$ cat src/rtl/uart_tx_dev.sv
// ---------------------------------------------------------------------------
// uart_tx_dev: memory-mapped UART transmitter (8N1, optional even parity).
//
// CPU writes to DATA queue bytes in a FIFO_DEPTH-entry FIFO. While CTRL.TXEN
// is set, the transmitter pops one byte at a time and sends it on txd as
// start bit, eight data bits LSB first, optional parity bit, then stop bit.
// Each bit lasts max(DIVISOR,1) clocks. DONE is set when a frame ends with
// nothing left to send. IRQ is the registered AND of DONE and CTRL.IE.
//
// Register map (Addr[3:2]):
//   0 DATA     W: push Din[7:0]          R: 0
//   1 CTRL     bit0 TXEN, bit1 IE, bit2 PAR (parity builds only)
//   2 STATUS   bit0 BUSY, bit1 FULL, bit2 EMPTY, bit3 OVF, bit4 DONE,
//              [8 +: log2(FIFO_DEPTH)+1] FIFO count; any write clears OVF/DONE
//   3 DIVISOR  [15:0] bit period in clocks
//
// Ports:
//   clk    system clock
//   reset  asynchronous active-low reset
//   Addr   word address [31:2]; only [3:2] decoded (bridge does base decode)
//   WE     write strobe, sampled on rising clk
//   Din    write data
//   Dout   read data, combinational from Addr
//   IRQ    registered level interrupt
//   txd    serial output, idle high
//
// Build option: define UART_TX_PARITY_EN to make CTRL.PAR writable and add
// the even-parity bit state. Without it, frames are always 8N1.
// ---------------------------------------------------------------------------
module uart_tx_dev #(
    parameter int          FIFO_DEPTH = 8,
    parameter logic [15:0] DIV_RESET  = 16'd16
) (
    input  logic        clk,
    input  logic        reset,
    input  logic [31:2] Addr,
    input  logic        WE,
    input  logic [31:0] Din,
    output logic [31:0] Dout,
    output logic        IRQ,
    output logic        txd
);

    localparam int         AW       = $clog2(FIFO_DEPTH);
    localparam logic [AW:0] FULL_CNT = (AW + 1)'(FIFO_DEPTH);

    localparam logic [2:0] S_IDLE  = 3'd0;
    localparam logic [2:0] S_START = 3'd1;
    localparam logic [2:0] S_DATA  = 3'd2;
`ifdef UART_TX_PARITY_EN
    localparam logic [2:0] S_PAR   = 3'd3;
`endif
    localparam logic [2:0] S_STOP  = 3'd4;

    // Bus handshake: a register write happens on every rising clk edge where
    // WE is high; reads are purely combinational with no wait states.
    logic wr_data, wr_ctrl, wr_stat, wr_div;
    assign wr_data = WE && (Addr[3:2] == 2'd0);
    assign wr_ctrl = WE && (Addr[3:2] == 2'd1);
    assign wr_stat = WE && (Addr[3:2] == 2'd2);
    assign wr_div  = WE && (Addr[3:2] == 2'd3);

    logic unused_ok;
    assign unused_ok = ^{Addr[31:4], Din[31:16]};

    // ---------------- registers ----------------
    logic        txen, ie, ovf, done;
    logic [15:0] divisor;
`ifdef UART_TX_PARITY_EN
    logic        par_en;
`endif

    // ---------------- FIFO ----------------
    logic [7:0]    mem [FIFO_DEPTH];
    logic [AW-1:0] wr_ptr, rd_ptr;
    logic [AW:0]   count;
    logic          fifo_full, fifo_empty, push, pop;

    // ---------------- transmitter ----------------
    logic [2:0]  state;
    logic [15:0] bit_cnt;
    logic [2:0]  bit_idx;
    logic [7:0]  shift;
`ifdef UART_TX_PARITY_EN
    logic        par_bit;
`endif
    logic [15:0] div_eff;
    logic        bit_end, set_done;

    assign fifo_full  = (count == FULL_CNT);
    assign fifo_empty = (count == '0);
    assign push       = wr_data && !fifo_full;
    assign pop        = (state == S_IDLE) && txen && !fifo_empty;
    assign div_eff    = (divisor == 16'd0) ? 16'd1 : divisor;
    assign bit_end    = (bit_cnt == 16'd1);
    // A push in the exit cycle means more work is coming, so no DONE.
    assign set_done   = (state == S_STOP) && bit_end && fifo_empty && !wr_data;

    always_ff @(posedge clk) begin
        if (push) mem[wr_ptr] <= Din[7:0];
    end

    always_ff @(posedge clk or negedge reset) begin
        if (!reset) begin
            wr_ptr <= '0;
            rd_ptr <= '0;
            count  <= '0;
        end else begin
            if (push) wr_ptr <= wr_ptr + 1'b1;
            if (pop)  rd_ptr <= rd_ptr + 1'b1;
            case ({push, pop})
                2'b10:   count <= count + 1'b1;
                2'b01:   count <= count - 1'b1;
                default: count <= count;
            endcase
        end
    end

    always_ff @(posedge clk or negedge reset) begin
        if (!reset) begin
            txen    <= 1'b0;
            ie      <= 1'b0;
`ifdef UART_TX_PARITY_EN
            par_en  <= 1'b0;
`endif
            divisor <= DIV_RESET;
            ovf     <= 1'b0;
            done    <= 1'b0;
            IRQ     <= 1'b0;
        end else begin
            if (wr_ctrl) begin
                txen   <= Din[0];
                ie     <= Din[1];
`ifdef UART_TX_PARITY_EN
                par_en <= Din[2];
`endif
            end
            if (wr_div) divisor <= Din[15:0];
            if (wr_data && fifo_full) ovf <= 1'b1;
            else if (wr_stat)         ovf <= 1'b0;
            if (set_done)                 done <= 1'b1;
            else if (wr_stat || wr_data)  done <= 1'b0;
            IRQ <= done & ie;
        end
    end

    // Bit timing: bit_cnt holds the clocks left in the current bit. It is
    // reloaded from DIVISOR only at a bit boundary, so a mid-frame DIVISOR
    // write never stretches or shortens the bit already in progress.
    always_ff @(posedge clk or negedge reset) begin
        if (!reset) begin
            state   <= S_IDLE;
            bit_cnt <= 16'd1;
            bit_idx <= 3'd0;
            shift   <= 8'd0;
`ifdef UART_TX_PARITY_EN
            par_bit <= 1'b0;
`endif
        end else begin
            if (state != S_IDLE) begin
                if (bit_end) bit_cnt <= div_eff;
                else         bit_cnt <= bit_cnt - 16'd1;
            end
            case (state)
                S_IDLE: begin
                    if (pop) begin
                        shift   <= mem[rd_ptr];
`ifdef UART_TX_PARITY_EN
                        par_bit <= ^mem[rd_ptr];
`endif
                        bit_cnt <= div_eff;
                        state   <= S_START;
                    end
                end
                S_START: begin
                    if (bit_end) begin
                        bit_idx <= 3'd0;
                        state   <= S_DATA;
                    end
                end
                S_DATA: begin
                    if (bit_end) begin
                        shift   <= {1'b0, shift[7:1]};
                        bit_idx <= bit_idx + 3'd1;
                        if (bit_idx == 3'd7) begin
`ifdef UART_TX_PARITY_EN
                            state <= par_en ? S_PAR : S_STOP;
`else
                            state <= S_STOP;
`endif
                        end
                    end
                end
`ifdef UART_TX_PARITY_EN
                S_PAR: begin
                    if (bit_end) state <= S_STOP;
                end
`endif
                S_STOP: begin
                    if (bit_end) state <= S_IDLE;
                end
                default: state <= S_IDLE;
            endcase
        end
    end

    always_comb begin
        txd = 1'b1;
        case (state)
            S_START: txd = 1'b0;
            S_DATA:  txd = shift[0];
`ifdef UART_TX_PARITY_EN
            S_PAR:   txd = par_bit;
`endif
            default: txd = 1'b1;
        endcase
    end

    always_comb begin
        Dout = '0;
        case (Addr[3:2])
            2'd1: begin
                Dout[0] = txen;
                Dout[1] = ie;
`ifdef UART_TX_PARITY_EN
                Dout[2] = par_en;
`endif
            end
            2'd2: begin
                Dout[0]         = (state != S_IDLE);
                Dout[1]         = fifo_full;
                Dout[2]         = fifo_empty;
                Dout[3]         = ovf;
                Dout[4]         = done;
                Dout[8 +: AW+1] = count;
            end
            2'd3:    Dout[15:0] = divisor;
            default: Dout = '0;
        endcase
    end

endmodule
$ cat config.mk
export PLATFORM = asap7
export DESIGN_NAME = uart_tx_dev
export DESIGN_NICKNAME = d
export VERILOG_FILES = /design/src/rtl/uart_tx_dev.sv
export SDC_FILE = /design/constraint.sdc
export NUM_CORES = 1
export LEC_CHECK = 0
export BUFFER_PORTS_ARGS = -buffer_cell BUFx2_ASAP7_75t_R
export CAP_MARGIN = 5
export CORE_AREA = 1 1 19.1 19.3
export CORNER = TC
export CTS_BUF_LIST = BUFx2_ASAP7_75t_R
export DETAILED_ROUTE_END_ITERATION = 6
export DIE_AREA = 0 0 20.1 20.3
export GPL_ROUTABILITY_DRIVEN = 0
export HOLD_SLACK_MARGIN = 10.0
export SLEW_MARGIN = 20
export SYNTH_ARGS = -nofsm -noshare
export SYNTH_HDL_FRONTEND = slang
export SYNTH_SLANG_ARGS = --single-unit
export TNS_END_PERCENT = 1
$ cat constraint.sdc
# times in ps, capacitances in fF
create_clock -name clk -period 370 [get_ports clk]
set_input_delay 111 -clock clk [delete_from_list [all_inputs] [get_ports clk]]
set_output_delay 111 -clock clk [all_outputs]
set_load 2 [all_outputs]
==> out/summary.txt, run 1 <==
Finished Core Util: 33.3%
clock input transition at the sequential cells of the worst setup and hold paths: 40 ps
Area Growth Syn to Fin: 12.4%
Max rail drop VDD: 4790 uV
violated checks: setup timing
number of vias per cell: 6.81
most instantiated flip-flop cell in the synthesis netlist: DFFHQNx1_ASAP7_75t_R
cts hold-fix bufs: 0
average instance area after synthesis: 0.136 um2
post-route design area: 109 um2
max-slew violation count: 0
Inserted Clock Buffers: 17
count of filler cells inserted in the layout: 1,565
remaining antenna violation count after routing: 0
Non-Filler Instances: 969
root buffer cell: BUFx2_ASAP7_75t_R
detail-routed net length per standard cell: 2.02 um
commonest cells after routing, fill and taps aside: NAND2x1_ASAP7_75t_R (112), INVx1_ASAP7_75t_R (76), OA21x2_ASAP7_75t_R (69)
fraction of layout cells with a size suffix above 1: 32.1%
maximum number of pins on one net before global-route repair: 42
Syn Inst Count: 714
DR iter-0 viols: 129
DP Cell Count: 921
transition at the pin with the smallest max-transition slack: 128 ps
global-route wire length before repair: 3.07 mm
Netlist Area Pre-Place: 96.8 um2
classification of the worst setup path: reg -> out
cell occurring most often along the worst timing path: BUFx3_ASAP7_75t_R
routed length on M3: 931 um
total power of the final layout: 1.74 mW
maximum operating frequency: 2580 MHz
final critical-path setup slack: -17.5 ps
number of global-route vias before repair: 5,926
worst setup skew after layout: 10.4 ps
Vert. Die Dim: 20.3 um
number of max-cap violations: 0
Leakage: 81.9 nW
clock latency of the later-clocked register in the worst-skew pair: 87 ps
Total Routed Length: 1.96 mm
maximum clock path buffer count: 2
critical path arrival: 276 ps
CTS tree: done
Critical Path, Cell by Cell: BUFx3 -> NAND3x2 -> NOR2x2 -> AO32x1 -> BUFx3
depth of the worst register-to-register path: 5
slowest stage delay, CP: 74 ps
H-tree depth: 4
count of buffers from port buffering: 38
Hold Path Class: in -> async
Via Count: 6,597
required time reported for the critical path endpoint: 259 ps
M2 wire length: 817 um
distinct cell type count after synthesis: 46
Synth async-reset ratio: 48.8%
register bit total from synthesis: 125
Floorplan Core Area: 326 um2
cell with the largest stage delay on the worst path: DFFASRHQNx1_ASAP7_75t_R
Synthesis Warnings: 1
DRC Markers: 0
Top Ports: 99
capture point of the worst reg-to-reg path: bit_cnt[4]$_DFF_PN0_
total inserted antenna cells: 0
Placed Instance Area: 104 um2
Slew headroom: 60.1%
number of sinks handled by clock tree synthesis: 125
outcome: finished, violations left
Tmin final: 387 ps
Net count, final: 888
worst slack at placement: 6.03 ps
power per unit of standard cell area: 16,000 nW/um2
Die Outline Area: 408 um2
Setup-failing EPs final: 4
Detail Route M4 WL: 148 um
reg-to-reg startpoint: bit_cnt[0]$_DFF_PN1_
final setup TNS: -51.7 ps
total overflow reported by the global router: 0
register area share after synthesis: 43.2%
element type at the critical path start: register
total half-perimeter wirelength after legalization and detailed placement: 1.34 mm
All-Layer GR Usage: 5.94%
number of hold violations in the final report: 0
row count: 67
width of the chip: 20.1 um
nature of the critical path endpoint: primary output
CP Max Fanout: 3
Worst R2R Setup Slack: 42 ps
unrepaired setup endpoints after global routing: true
initial core utilization: 29.7%
share of the clock period used by the worst path: 105%
number of search-and-repair iterations in the first detailed-routing pass: 4
final worst hold slack: 34.8 ps
commonest non-fill, non-tap cell in the layout: NAND2x1_ASAP7_75t_R
==> area by class of cell <==
| type | instances | area [um2] | share of cell area, % |
|---|---|---|---|
| multi-input cells | 442 | 45.7 | 42.0 |
| clock buffers | 18 | 1.31 | 1.21 |
| flip-flops and latches | 125 | 41.8 | 38.4 |
| tie cells | 77 | 3.37 | 3.10 |
| well taps | 134 | 3.91 | 3.59 |
| inverters | 79 | 3.50 | 3.22 |
| repair buffers | 80 | 7.45 | 6.85 |
| clock inverters | 14 | 1.79 | 1.65 |
==> power by group <==
group / internal (mW) / leakage [nW] / total (mW) / switching [mW]
Sequential: 0.646 / 24.7 / 0.795 / 0.148
Combinational: 0.397 / 54.3 / 0.699 / 0.302
Clock: 0.0710 / 2.90 / 0.248 / 0.177
==> registers in the layout, summed over array words and instances, names as in the netlist, 3 cells and up <==
| signal | count |
|---|---|
| shift | 8 |
| bit_idx | 3 |
| mem | 64 |
| state | 3 |
| bit_cnt | 16 |
| rd_ptr | 3 |
| count | 4 |
| divisor | 16 |
| wr_ptr | 3 |
==> kinds of logic (layout without fill, tap and decap cells) <==
kind of cell / after synthesis / in the layout / synth area share, %
xor gates and xnor gates: 10 / 10 / 1.67
buffers and inverters: 145 / 191 / 9.61
other: 2 / 77 / 0.0904
AOI/OAI and AO/OA: 182 / 182 / 21.0
DFF: 125 / 125 / 43.2
adders and majority gates: 1 / 1 / 0.211
and+or+nand+nor: 249 / 249 / 24.3
==> cells in the mapped netlist, types with 7 or more instances <==
cell | instances | share of area (%)
OR3x1_ASAP7_75t_R | 24 | 2.2
AND2x2_ASAP7_75t_R | 15 | 1.4
BUFx3_ASAP7_75t_R | 14 | 1.3
AO221x1_ASAP7_75t_R | 18 | 2.7
BUFx2_ASAP7_75t_R | 44 | 3.3
AND4x1_ASAP7_75t_R | 11 | 1.2
NAND2x1_ASAP7_75t_R | 112 | 10
OAI21x1_ASAP7_75t_R | 7 | 0.84
DFFHQNx1_ASAP7_75t_R | 64 | 19
AND3x1_ASAP7_75t_R | 18 | 1.6
INVx1_ASAP7_75t_R | 78 | 3.5
XNOR2x2_ASAP7_75t_R | 8 | 1.3
DFFASRHQNx1_ASAP7_75t_R | 61 | 24
OA211x2_ASAP7_75t_R | 39 | 4.7
NOR2x1_ASAP7_75t_R | 36 | 3.3
OA21x2_ASAP7_75t_R | 69 | 7.3
AO21x1_ASAP7_75t_R | 31 | 2.8
==> layer usage <==
metal / up-vias / part of all wire [%] / track usage (%)
M1: 2536 / - / -
M2: 3694 / 42 / 14.3
M3: 312 / 48 / 11.4
M4: 55 / 7.6 / 1.55
M5: 0 / 3.1 / 1.78
M6: 0 / 0 / 0
M7: - / 0 / 0
==> how the worst max path moves through the flow <==
stage                     slack, ps            startpoint  cells past startpoint                    to
final                           -17  count[2]$_DFFE_PN0P_                      5               Dout[1]
after global routing            -30  count[1]$_DFFE_PN0P_                      5               Dout[2]
after CTS                       -20  count[1]$_DFFE_PN0P_                      5               Dout[2]
after detailed placement          6               Addr[2]                      6               Dout[4]
after global placement            7               Addr[2]                      6               Dout[4]
after floorplan                  24  count[0]$_DFFE_PN0P_                      9  count[2]$_DFFE_PN0P_
==> what timing repair did <==
| item | in CTS | in global routing |
|---|---|---|
| setup buffers | 16 | 0 |
| pin swaps | 3 | 1 |
| gates resized for setup | 5 | 5 |
| endpoints found under the setup margin | 6 | 7 |
==> critical path, delay by kind of cell (launching register included) <==
kind            cells  cell delay (ps)
flops               1               74
compound gates      1               32
buf+inv             2               50
simple gates        2               34
Power figures use the tool's default switching activity.
==> run 2: changes to the inputs <==
--- a/config.mk
+++ b/config.mk
@@ -7,13 +7,15 @@
 export LEC_CHECK = 0
 export BUFFER_PORTS_ARGS = -buffer_cell BUFx2_ASAP7_75t_R
 export CAP_MARGIN = 5
-export CORE_AREA = 1 1 19.1 19.3
+export CORE_AREA = 1 1 14.4 14.6
 export CORNER = TC
 export CTS_BUF_LIST = BUFx2_ASAP7_75t_R
 export DETAILED_ROUTE_END_ITERATION = 6
-export DIE_AREA = 0 0 20.1 20.3
+export DIE_AREA = 0 0 15.4 15.6
 export GPL_ROUTABILITY_DRIVEN = 0
 export HOLD_SLACK_MARGIN = 10.0
+export PLACE_DENSITY = 0.77
+export RECOVER_POWER = 25
 export SLEW_MARGIN = 20
 export SYNTH_ARGS = -nofsm -noshare
 export SYNTH_HDL_FRONTEND = slang
==> out/summary.txt, run 2 (synthesized netlist as in run 1, its figures left out) <==
Vert. Die Dim: 15.6 um
maximum operating frequency: 2620 MHz
share of the clock period used by the worst path: 103%
cell occurring most often along the worst timing path: AND2x2_ASAP7_75t_R
commonest cells after routing, fill and taps aside: NAND2x1_ASAP7_75t_R (112), INVx1_ASAP7_75t_R (77), OA21x2_ASAP7_75t_R (69)
violated checks: setup timing
clock latency of the later-clocked register in the worst-skew pair: 84 ps
Total Routed Length: 1.79 mm
number of global-route vias before repair: 6,192
DR iter-0 viols: 195
Tmin final: 382 ps
maximum number of pins on one net before global-route repair: 42
multi-input logic area: 45.7 um2
DRC Markers: 0
delay-heaviest family, CP: simple AND/OR/NAND/NOR gates
width of the chip: 15.4 um
total overflow reported by the global router: 0
M2 wire length: 631 um
maximum clock path buffer count: 2
total half-perimeter wirelength after legalization and detailed placement: 1.29 mm
number of vias per cell: 7.10
Worst R2R Setup Slack: 27 ps
detail-routed net length per standard cell: 1.92 um
Placed Instance Area: 103 um2
number of hold violations in the final report: 0
Via Count: 6,620
number of max-cap violations: 0
post-route design area: 107 um2
Setup-failing EPs final: 5
Hold Path Class: in -> async
final critical-path setup slack: -11.9 ps
number of sinks handled by clock tree synthesis: 125
Net count, final: 885
H-tree depth: 4
remaining antenna violation count after routing: 0
number of search-and-repair iterations in the first detailed-routing pass: 4
transition at the pin with the smallest max-transition slack: 120 ps
final worst hold slack: 39.4 ps
Finished Core Util: 59.5%
Buf/Inv on CP: 1
CP Max Fanout: 3
required time reported for the critical path endpoint: 259 ps
Slew headroom: 62.4%
classification of the worst setup path: reg -> out
Inserted Clock Buffers: 17
Area Growth Syn to Fin: 10.7%
Top Ports: 99
root buffer cell: BUFx2_ASAP7_75t_R
CTS tree: done
clock input transition at the sequential cells of the worst setup and hold paths: 39 ps
cell with the largest stage delay on the worst path: DFFASRHQNx1_ASAP7_75t_R
fraction of layout cells with a size suffix above 1: 31.6%
count of filler cells inserted in the layout: 885
routed length on M3: 935 um
number of flip-flops under the largest register name: 64
element type at the critical path start: register
commonest non-fill, non-tap cell in the layout: NAND2x1_ASAP7_75t_R
register bank with the most flops: mem
Max rail drop VDD: 4570 uV
max-slew violation count: 0
critical path arrival: 271 ps
Die Outline Area: 240 um2
Detail Route M4 WL: 169 um
unrepaired setup endpoints after global routing: true
leading registers by flop count: mem: 64 flops, bit_cnt: 16 flops, divisor: 16 flops
Floorplan Core Area: 180 um2
outcome: finished, violations left
nature of the critical path endpoint: primary output
initial core utilization: 53.7%
Critical Path, Cell by Cell: AND4x2 -> AND2x2 -> AO21x1 -> AND2x2 -> BUFx3
worst setup skew after layout: 8.35 ps
slowest stage delay, CP: 71 ps
total inserted antenna cells: 0
global-route wire length before repair: 2.94 mm
Leakage: 81.0 nW
power per unit of standard cell area: 16,100 nW/um2
Sequential Area: 41.8 um2
row count: 50
count of buffers from port buffering: 38
All-Layer GR Usage: 9.27%
## run 2: cell types whose count changed in the layout (fill, tap and decap cells not counted), sizes merged
cell,before,now
BUF,98,96
INV,91,90
## run 2: power breakdown
group | switching, mW | internal, mW
sequential | 0.153 | 0.647
clock | 0.163 | 0.0683
combinational | 0.297 | 0.394
total | 0.612 | 1.11
## run 2: worst reg2reg max path: cells and delay by family (launching register included)
family                 cells  stage delay (ps)
AND/OR/NAND/NOR            2               70
flip-flops                 1               71
buffers and inverters      2               77
AO/OA/AOI/OAI              2              121
## run 2: metrics by stage
step	worst slack, ps	power, mW	TNS (ps)	instances
6_report	-11.9	1.72	-39.7	932
5_1_grt	-25.7	1.78	-119	932
4_1_cts	-12.9	1.72	-54.8	932
3_5_place_dp	-0.393	1.48	-0.393	887
3_3_place_gp	0.524	1.47	0	887
2_1_floorplan	24.3	1.41	0	789
## run 2: area by class of cell
class | instances | share of cell area [%]
sequential | 125 | 39.0
inverter | 79 | 3.26
tap | 100 | 2.72
multi-input combinational | 442 | 42.6
timing repair buffer | 77 | 6.56
tie | 77 | 3.14
clock buffer | 19 | 1.29
clock inverter | 13 | 1.43
## run 2: path summary, 6_finish.rpt
kind / from / to / cells after the start
max reg2reg: count[2]$_DFFE_PN0P_ / bit_cnt[12]$_DFF_PN0_ / 6
min reg2reg: bit_idx[2]$_DFFE_PN0P_ / bit_idx[2]$_DFFE_PN0P_ / 1
max: count[2]$_DFFE_PN0P_ / Dout[2] / 5
min in group clk: Din[13] / divisor[13]$_DFFE_PN0P_ / 2
min: reset / shift[7]$_DFFE_PN0P_ / 1
max in group asynchronous: reset / count[2]$_DFFE_PN0P_ / 2
## run 2: what timing repair did
| item | in CTS | in global routing |
|---|---|---|
| pin swaps | 5 | 2 |
| hold buffers | 0 | 0 |
| setup buffers | 13 | 0 |
| gates resized for setup | 4 | 6 |
| setup endpoints to repair | 5 | 8 |
## run 2: per-layer routing
| layer | GRT usage [%] | vias up | share of wire (%) |
|---|---|---|---|
| M1 | - | 2531 | - |
| M2 | 20.6 | 3640 | 35 |
| M3 | 19.5 | 391 | 52 |
| M4 | 2.56 | 58 | 9.4 |
| M5 | 2.41 | 0 | 3.0 |
| M6 | 0 | 0 | 0 |
| M7 | 0 | - | 0 |
==> run 3: changes to the inputs <==
==> constraint.sdc (replaced) <==
# times in ps, capacitances in fF
create_clock -name clk -period 490 [get_ports clk]
set_input_delay 147 -clock clk [delete_from_list [all_inputs] [get_ports clk]]
set_output_delay 147 -clock clk [all_outputs]
set_load 2 [all_outputs]
==> out/summary.txt, run 3 (synthesized netlist as in run 1, its figures left out) <==
Area Growth Syn to Fin: 8.87%
H-tree depth: 4
count of buffers from port buffering: 38
DR iter-0 viols: 211
number of max-cap violations: 0
Non-Filler Instances: 909
number of flip-flops under the largest register name: 64
sw frac: 36.7%
commonest non-fill, non-tap cell in the layout: NAND2x1_ASAP7_75t_R
remaining antenna violation count after routing: 0
transition at the pin with the smallest max-transition slack: 178 ps
M4 usage in global routing: 2.32%
max-slew violation count: 0
cell with the largest stage delay on the worst path: DFFASRHQNx1_ASAP7_75t_R
element type at the critical path start: register
clock input transition at the sequential cells of the worst setup and hold paths: 46 ps
post-CTS setup buffer count: 0
final setup TNS: 0 ps
global-route wire length before repair: 2.93 mm
register bank with the most flops: mem
Max rail drop VDD: 3560 uV
worst slack at placement: 43.9 ps
M2 wire length: 666 um
fraction of layout cells with a size suffix above 1: 29.5%
DRC Markers: 0
classification of the worst setup path: reg -> out
Slew headroom: 44.5%
detail-routed net length per standard cell: 1.97 um
part of the power in the clock network: 15.1%
clock latency of the later-clocked register in the worst-skew pair: 86 ps
Setup-failing EPs final: 0
number of global-route vias before repair: 6,122
Inserted Clock Buffers: 17
required time reported for the critical path endpoint: 343 ps
P_int: 823 uW
proportion of power drawn by flip-flops and latches: 47.1%
number of vias per cell: 7.29
Detail Route M4 WL: 150 um
total half-perimeter wirelength after legalization and detailed placement: 1.26 mm
Net count, final: 862
cts hold-fix bufs: 0
root buffer cell: BUFx2_ASAP7_75t_R
row count: 50
slowest stage delay, CP: 91 ps
Vert. Die Dim: 15.6 um
Critical Path, Cell by Cell: AND4x2 -> AND2x2 -> AO21x1 -> AND2x2 -> BUFx2
CP Max Fanout: 7
cell occurring most often along the worst timing path: AND2x2_ASAP7_75t_R
CTS tree: done
number of hold violations in the final report: 0
Leakage: 75.0 nW
width of the chip: 15.4 um
critical path arrival: 325 ps
Via Count: 6,630
DP Cell Count: 877
commonest cells after routing, fill and taps aside: NAND2x1_ASAP7_75t_R (112), INVx1_ASAP7_75t_R (78), OA21x2_ASAP7_75t_R (69)
Die Outline Area: 240 um2
power per unit of standard cell area: 12,300 nW/um2
Comb power frac: 37.8%
Worst R2R Setup Slack: 106 ps
leading registers by flop count: mem: 64 flops, bit_cnt: 16 flops, divisor: 16 flops
final critical-path setup slack: 18.2 ps
delay-heaviest family, CP: simple AND/OR/NAND/NOR gates
Total Routed Length: 1.80 mm
net switching power of the design: 477 uW
Placed Instance Area: 101 um2
number of search-and-repair iterations in the first detailed-routing pass: 4
M3 Track Usage GR: 19.5%
outcome: finished clean
nature of the critical path endpoint: primary output
initial core utilization: 53.7%
number of sinks handled by clock tree synthesis: 125
post-route design area: 105 um2
maximum number of pins on one net before global-route repair: 38
maximum clock path buffer count: 2
total overflow reported by the global router: 0
count of filler cells inserted in the layout: 902
Top Ports: 99
Hold Path Class: reg -> reg
worst setup skew after layout: 9.63 ps
M2 layer usage reported by global route: 20.6%
total inserted antenna cells: 0
routed length on M3: 931 um
unrepaired setup endpoints after global routing: false
All-Layer GR Usage: 9.14%
Tmin final: 472 ps
share of the clock period used by the worst path: 96.3%
GRT busiest layer: M2
Buf/Inv on CP: 1
maximum operating frequency: 2120 MHz
number of gates resized after CTS: 0
Floorplan Core Area: 180 um2
-- run 3: power groups by stage --
| stage | registers (mW) | logic [mW] | clock network [mW] |
|---|---|---|---|
| after floorplan | 0.600 | 0.465 | 0 |
| after global placement | 0.622 | 0.479 | 0 |
| after detailed placement | 0.624 | 0.487 | 0 |
| after CTS | 0.612 | 0.490 | 0.196 |
| after global routing | 0.622 | 0.514 | 0.206 |
| final | 0.613 | 0.491 | 0.196 |
-- run 3: final cells by class --
cell class	count	area (um2)	area share, %
multi-input cells	442	45.6	43.3
well taps	100	2.92	2.77
flip-flops and latches	125	41.8	39.7
clock buffers	17	1.24	1.18
repair buffers	54	4.16	3.94
inverters	79	3.47	3.29
tie cells	77	3.37	3.20
clock inverters	15	2.83	2.68
-- run 3: routing by layer --
metal | vias up | share of wire, %
M7 | - | 0
M6 | 0 | 0
M5 | 0 | 2.6
M4 | 56 | 8.4
M3 | 402 | 52
M2 | 3688 | 37
M1 | 2484 | -
-- run 3: final timing paths --
check                                            start                      to  cells past startpoint
worst max-delay path              count[0]$_DFFE_PN0P_                 Dout[2]                      5
worst min-delay path            bit_idx[2]$_DFFE_PN0P_  bit_idx[2]$_DFFE_PN0P_                      1
worst max register to register    state[1]$_DFFE_PN0P_   bit_cnt[12]$_DFF_PN0_                      5
worst min register to register  bit_idx[2]$_DFFE_PN0P_  bit_idx[2]$_DFFE_PN0P_                      1
max in group asynchronous                        reset         ovf$_DFFE_PN0P_                      2
min in group asynchronous                        reset    state[2]$_DFFE_PN0P_                      1
-- run 3: per-stage QoR --
step	power [mW]	util [%]	hold slack (ps)
after floorplan	1.07	-	56.7
after global placement	1.10	56.3	59.0
after detailed placement	1.11	56.3	59.6
after CTS	1.30	58.6	57.4
after global routing	1.34	58.5	59.8
final	1.30	58.5	57.5
